File: src/rtl/id_ex_stage.sv
// ID/EX pipeline register with load-use hazard detection and a
// saturating stall-bubble counter.
module id_ex_stage #(
  parameter int DATA_W = 64,
  parameter int CNT_W  = 16
) (
  input  logic              clk,
  input  logic              reset,
  input  logic [DATA_W-1:0] id_rd1,
  input  logic [DATA_W-1:0] id_rd2,
  input  logic [DATA_W-1:0] id_imm,
  input  logic [DATA_W-1:0] id_pc,
  input  logic [4:0]        id_rs1,
  input  logic [4:0]        id_rs2,
  input  logic [4:0]        id_rd,
  input  logic              id_regwrite,
  input  logic              id_memread,
  input  logic              id_memwrite,
  input  logic              id_memtoreg,
  input  logic              id_branch,
  input  logic              id_alusrc,
  input  logic [1:0]        id_aluop,
  input  logic              id_valid,
  input  logic              flush,
  output logic [DATA_W-1:0] ex_rd1,
  output logic [DATA_W-1:0] ex_rd2,
  output logic [DATA_W-1:0] ex_imm,
  output logic [DATA_W-1:0] ex_pc,
  output logic [4:0]        ex_rs1,
  output logic [4:0]        ex_rs2,
  output logic [4:0]        ex_rd,
  output logic              ex_regwrite,
  output logic              ex_memread,
  output logic              ex_memwrite,
  output logic              ex_memtoreg,
  output logic              ex_branch,
  output logic              ex_alusrc,
  output logic [1:0]        ex_aluop,
  output logic              ex_valid,
  output logic              stall,
  output logic              pc_write,
  output logic              if_id_write,
  output logic [CNT_W-1:0]  stall_count
);

  typedef struct packed {
    logic [DATA_W-1:0] rd1;
    logic [DATA_W-1:0] rd2;
    logic [DATA_W-1:0] imm;
    logic [DATA_W-1:0] pc;
    logic [4:0]        rs1;
    logic [4:0]        rs2;
    logic [4:0]        rd;
    logic              regwrite;
    logic              memread;
    logic              memwrite;
    logic              memtoreg;
    logic              branch;
    logic              alusrc;
    logic [1:0]        aluop;
    logic              valid;
  } id_ex_t;

  localparam logic [CNT_W-1:0] ONE = 1;

  id_ex_t           r_ex;
  id_ex_t           w_id;
  id_ex_t           w_nxt;
  logic [CNT_W-1:0] r_cnt;
  logic             w_ex_load;
  logic             w_src_hit;
  logic             w_hazard;
  logic             w_sat;
  logic             w_cnt_en;

  always_comb begin
    w_id          = '0;
    w_id.rd1      = id_rd1;
    w_id.rd2      = id_rd2;
    w_id.imm      = id_imm;
    w_id.pc       = id_pc;
    w_id.rs1      = id_rs1;
    w_id.rs2      = id_rs2;
    w_id.rd       = id_rd;
    w_id.regwrite = id_regwrite;
    w_id.memread  = id_memread;
    w_id.memwrite = id_memwrite;
    w_id.memtoreg = id_memtoreg;
    w_id.branch   = id_branch;
    w_id.alusrc   = id_alusrc;
    w_id.aluop    = id_aluop;
    w_id.valid    = 1'b1;
  end

  // x0 is hardwired zero, so a load targeting it never blocks
  assign w_ex_load = r_ex.valid & r_ex.memread & (r_ex.rd != 5'd0);
  assign w_src_hit = (r_ex.rd == id_rs1) | (r_ex.rd == id_rs2);
  assign w_hazard  = w_ex_load & id_valid & w_src_hit;

  always_comb begin
    w_nxt = '0;
    if (flush) begin
      w_nxt = '0;
    end else if (w_hazard) begin
      w_nxt = '0;
    end else if (id_valid) begin
      w_nxt = w_id;
    end
  end

  assign w_sat    = &r_cnt;
  assign w_cnt_en = w_hazard & ~flush & ~w_sat;

  always_ff @(posedge clk or posedge reset) begin
    if (reset) begin
      r_ex  <= '0;
      r_cnt <= '0;
    end else begin
      r_ex <= w_nxt;
      if (w_cnt_en) begin
        r_cnt <= r_cnt + ONE;
      end
    end
  end

  assign ex_rd1      = r_ex.rd1;
  assign ex_rd2      = r_ex.rd2;
  assign ex_imm      = r_ex.imm;
  assign ex_pc       = r_ex.pc;
  assign ex_rs1      = r_ex.rs1;
  assign ex_rs2      = r_ex.rs2;
  assign ex_rd       = r_ex.rd;
  assign ex_regwrite = r_ex.regwrite;
  assign ex_memread  = r_ex.memread;
  assign ex_memwrite = r_ex.memwrite;
  assign ex_memtoreg = r_ex.memtoreg;
  assign ex_branch   = r_ex.branch;
  assign ex_alusrc   = r_ex.alusrc;
  assign ex_aluop    = r_ex.aluop;
  assign ex_valid    = r_ex.valid;
  assign stall       = w_hazard;
  assign pc_write    = ~w_hazard;
  assign if_id_write = ~w_hazard;
  assign stall_count = r_cnt;

endmodule

File: config.mk
export PLATFORM = asap7
export DESIGN_NAME = id_ex_stage
export DESIGN_NICKNAME = d
export VERILOG_FILES = /design/src/rtl/id_ex_stage.sv
export SDC_FILE = /design/constraint.sdc
export NUM_CORES = 1
export LEC_CHECK = 0
export ABC_AREA = 1
export BUFFER_PORTS_ARGS = -buffer_cell BUFx3_ASAP7_75t_R
export CAP_MARGIN = 15
export CELL_PAD_IN_SITES_DETAIL_PLACEMENT = 0
export CELL_PAD_IN_SITES_GLOBAL_PLACEMENT = 1
export CORE_MARGIN = 1.5
export CORE_UTILIZATION = 35
export CORNER = BC
export CTS_BUF_LIST = BUFx4_ASAP7_75t_R
export CTS_CLUSTER_DIAMETER = 10
export DETAILED_ROUTE_END_ITERATION = 16
export PLACE_DENSITY_LB_ADDON = 0.05
export SETUP_SLACK_MARGIN = 2.0
export SYNTH_ARGS = -nofsm -noshare
export SYNTH_HDL_FRONTEND = slang
export SYNTH_SLANG_ARGS = --single-unit
File: constraint.sdc
# times in ps, capacitances in fF
create_clock -name clk -period 640 [get_ports clk]
set_input_delay 32 -clock clk [delete_from_list [all_inputs] [get_ports clk]]
set_output_delay 32 -clock clk [all_outputs]
set_load 1 [all_outputs]
==> qor.txt <==
Crit path required time: 702 ps
Setup repair bufs after CTS: 0
Post-Syn Instances: 1043
Final Hold Violating Endpoints: 0
Hold/Removal Path Class: in -> reg
Post-synthesis sequential area ratio: 63.5%
Crit path max fanout: 83
Top Ports: 582
Max VDD drop: 1.92 mV
DRT iter0 DRCs: 194
Skew final: 4.55 ps
CTS Buffer Depth: 3
Sum of negative setup slack: 0 ps
N_diodes: 0
CTS H-tree lvls: 2
CTS tree: done
Slowest cell delay on critical path: 67 ps
Starting density of the core: 35.6%
LEAKAGE: 176 nW
RSZ-0062 raised after global routing: no
Hold_buf cts: 429
Crit path time final: 367 ps
Sequential Area: 112 µm²
Hold depth: 5
Crit path capture type: flip-flop
Hold Crit Start: id_pc[35]
Final Setup Violations: 0
Fillcell total: 2647
CTS Root Cell: BUFx4
ANT nets after route: 0
Die Span Y: 25.5 µm
Crit start category: flip-flop
PostCTS Resize Cnt: 0
Wire per inst: 2.00 µm
CP cell instances: XOR2x2 -> NAND3x1 -> NOR2x1 -> OAI21x1 -> AND3x4 -> BUFx3 -> AND2x4 -> BUFx2
Routed vias: 16200
Reg-to-Reg End: ex_pc[54]$_DFF_PP0_
Die area: 649 µm²
Synth unique cells: 26
Port-buffer cells: 581
Worst skew pair latency: 75 ps
Worst slew margin: 32.4%
WHS: 2.75 ps
Nets@finish: 3172
Mapped Area: 177 µm²
Seq cells post-synth: 296
Area Overhead vs Synth: 80.0%
RR Startpoint: ex_rd[0]$_DFF_PP0_
Arrival time at the worst endpoint: 429 ps
Fin crit share: 57.4%
Die Wd: 25.5 µm
Max Clk Rate: 2720 MHz
Vias in the first global route: 13600
Worst Reg-to-Reg Cells: 8
Clock sinks: 296
Area occupied by multi-input gates: 45.4 µm²
Hold Crit Endpoint: ex_pc[35]$_DFF_PP0_
Final slew viol count: 0
Grt ovf: 0
Row cnt: 82
Status: finished clean
Slowest stage cell, crit path: BUFx3
Largest net degree at the start of global routing: 111
Power density over the cells: 4310 mW/mm²
Worst-path clk slew: 13 ps
Mapped Avg Cell Area: 0.169 µm²
Worst setup path class: reg -> reg
YS warnings: 1
First-pass GRT wire length: 8.06 mm
DP HPWL: 4.33 mm
Vias per cell: 5.25
Routability cong.: 0.582
Share of layout cells above drive strength 1: 66.3%
Core area: 496 µm²
R2R setup slack: 273 ps
Slew @ Worst Pin: 216 ps
DRC violations left: 0
Total global-route track usage: 10.3%
Overall routed net length: 6.16 mm
Max_cap viols: 0
CTS Buf Count: 53
Drt pass-1 iters: 4
state kept, by name, indices dropped and copies added, names as in the netlist, 2 cells and up:
signal       flops
ex_imm          64
ex_rs2           5
ex_rd2          64
ex_aluop         2
ex_rs1           5
stall_count     16
ex_pc           64
ex_rd1          64
ex_rd            5
final cells by class:
| class | instances | share of cell area (%) |
|---|---|---|
| tap | 164 | 1.50 |
| clock buffer | 81 | 2.60 |
| inverter | 309 | 4.30 |
| clock inverter | 6 | 0.124 |
| timing repair buffer | 1532 | 37.9 |
| sequential | 296 | 35.3 |
| multi-input combinational | 401 | 14.3 |
| tie | 296 | 4.07 |
critical path: cells and delay by family (launching register included):
family | cells | cell delay [ps]
buffers and inverters | 2 | 80
xor gates and xnor gates | 1 | 31
DFF | 1 | 63
and+or+nand+nor | 4 | 103
AOI/OAI and AO/OA | 1 | 17
kinds of logic (layout without fill, tap and decap cells):
kind of cell / after synthesis / after routing / synth area share, %
AOI/OAI and AO/OA: 20 / 20 / 1.32
xor gates and xnor gates: 23 / 23 / 2.09
buffers and inverters: 345 / 1928 / 10.9
DFF: 296 / 296 / 63.5
and+or+nand+nor: 358 / 358 / 22.2
other: 1 / 296 / 0.0247
synth_stat cells, drive strengths merged:
library cell	number	area, µm²
INV	309	13.6
DFFASRHQN	296	112
AND2	284	31.3
BUF	36	5.58
NOR2	26	2.33
NAND2	22	1.98
NAND3	17	2.73
XOR2	15	2.41
OAI21	10	1.17
XNOR2	8	1.28
AOI21	6	0.700
AND3	5	0.437
AO21	2	0.175
AOI22	2	0.292
NOR3	2	0.321
OR3	1	0.0875
OR4	1	0.102
TIEHI	1	0.0437
placed cells by master (no fill, tap or decap), drive strengths merged:
cell type     n
BUF        1613
INV         315
DFFASRHQN   296
TIEHI       296
AND2        284
NOR2         26
NAND2        22
NAND3        17
XOR2         15
OAI21        10
XNOR2         8
AOI21         6
AND3          5
AOI22         2
AO21          2
NOR3          2
OR3           1
OR4           1
through the flow:
step | total power [mW] | cell area (µm²) | util (%) | cells | worst slack (ps)
floorplan | 0.603 | 190 | - | 1338 | 42.8
global placement | 0.702 | 241 | 48.5 | 2054 | 297
detailed placement | 0.703 | 241 | 48.5 | 2054 | 297
CTS | 1.31 | 281 | 56.5 | 2570 | 282
global route | 1.42 | 318 | 64.1 | 3085 | 263
finish | 1.37 | 318 | 64.1 | 3085 | 273
power breakdown:
group          total (mW)  internal (mW)  leakage (nW)  switching (mW)
combinational       0.336          0.207           138           0.129
sequential          0.480          0.471          31.2         0.00919
clock               0.555          0.301          6.41           0.255
total                1.37          0.979           176           0.393
worst max path at each step:
stage,from,cells past startpoint,to,slack [ps]
floorplan,reset,1,ex_aluop[0]$_DFF_PP0_,43
global route,ex_rd[0]$_DFF_PP0_,8,ex_rd2[43]$_DFF_PP0_,263
CTS,ex_rd[0]$_DFF_PP0_,8,ex_rd1[42]$_DFF_PP0_,282
finish,ex_rd[0]$_DFF_PP0_,8,ex_pc[54]$_DFF_PP0_,273
global placement,ex_rd[0]$_DFF_PP0_,7,ex_rd2[26]$_DFF_PP0_,297
detailed placement,ex_rd[0]$_DFF_PP0_,7,ex_rd1[27]$_DFF_PP0_,297
routing by layer:
metal	track usage (%)	vias up	part of all wire, %	routed length (µm)
M1	-	6258	-	-
M2	18.6	8326	30	1840
M3	18.5	1231	46	2820
M4	7.98	367	16	993
M5	6.54	0	8.2	502
M6	0	0	0	0
M7	0	-	0	0
(Power assumes the default switching activity.)
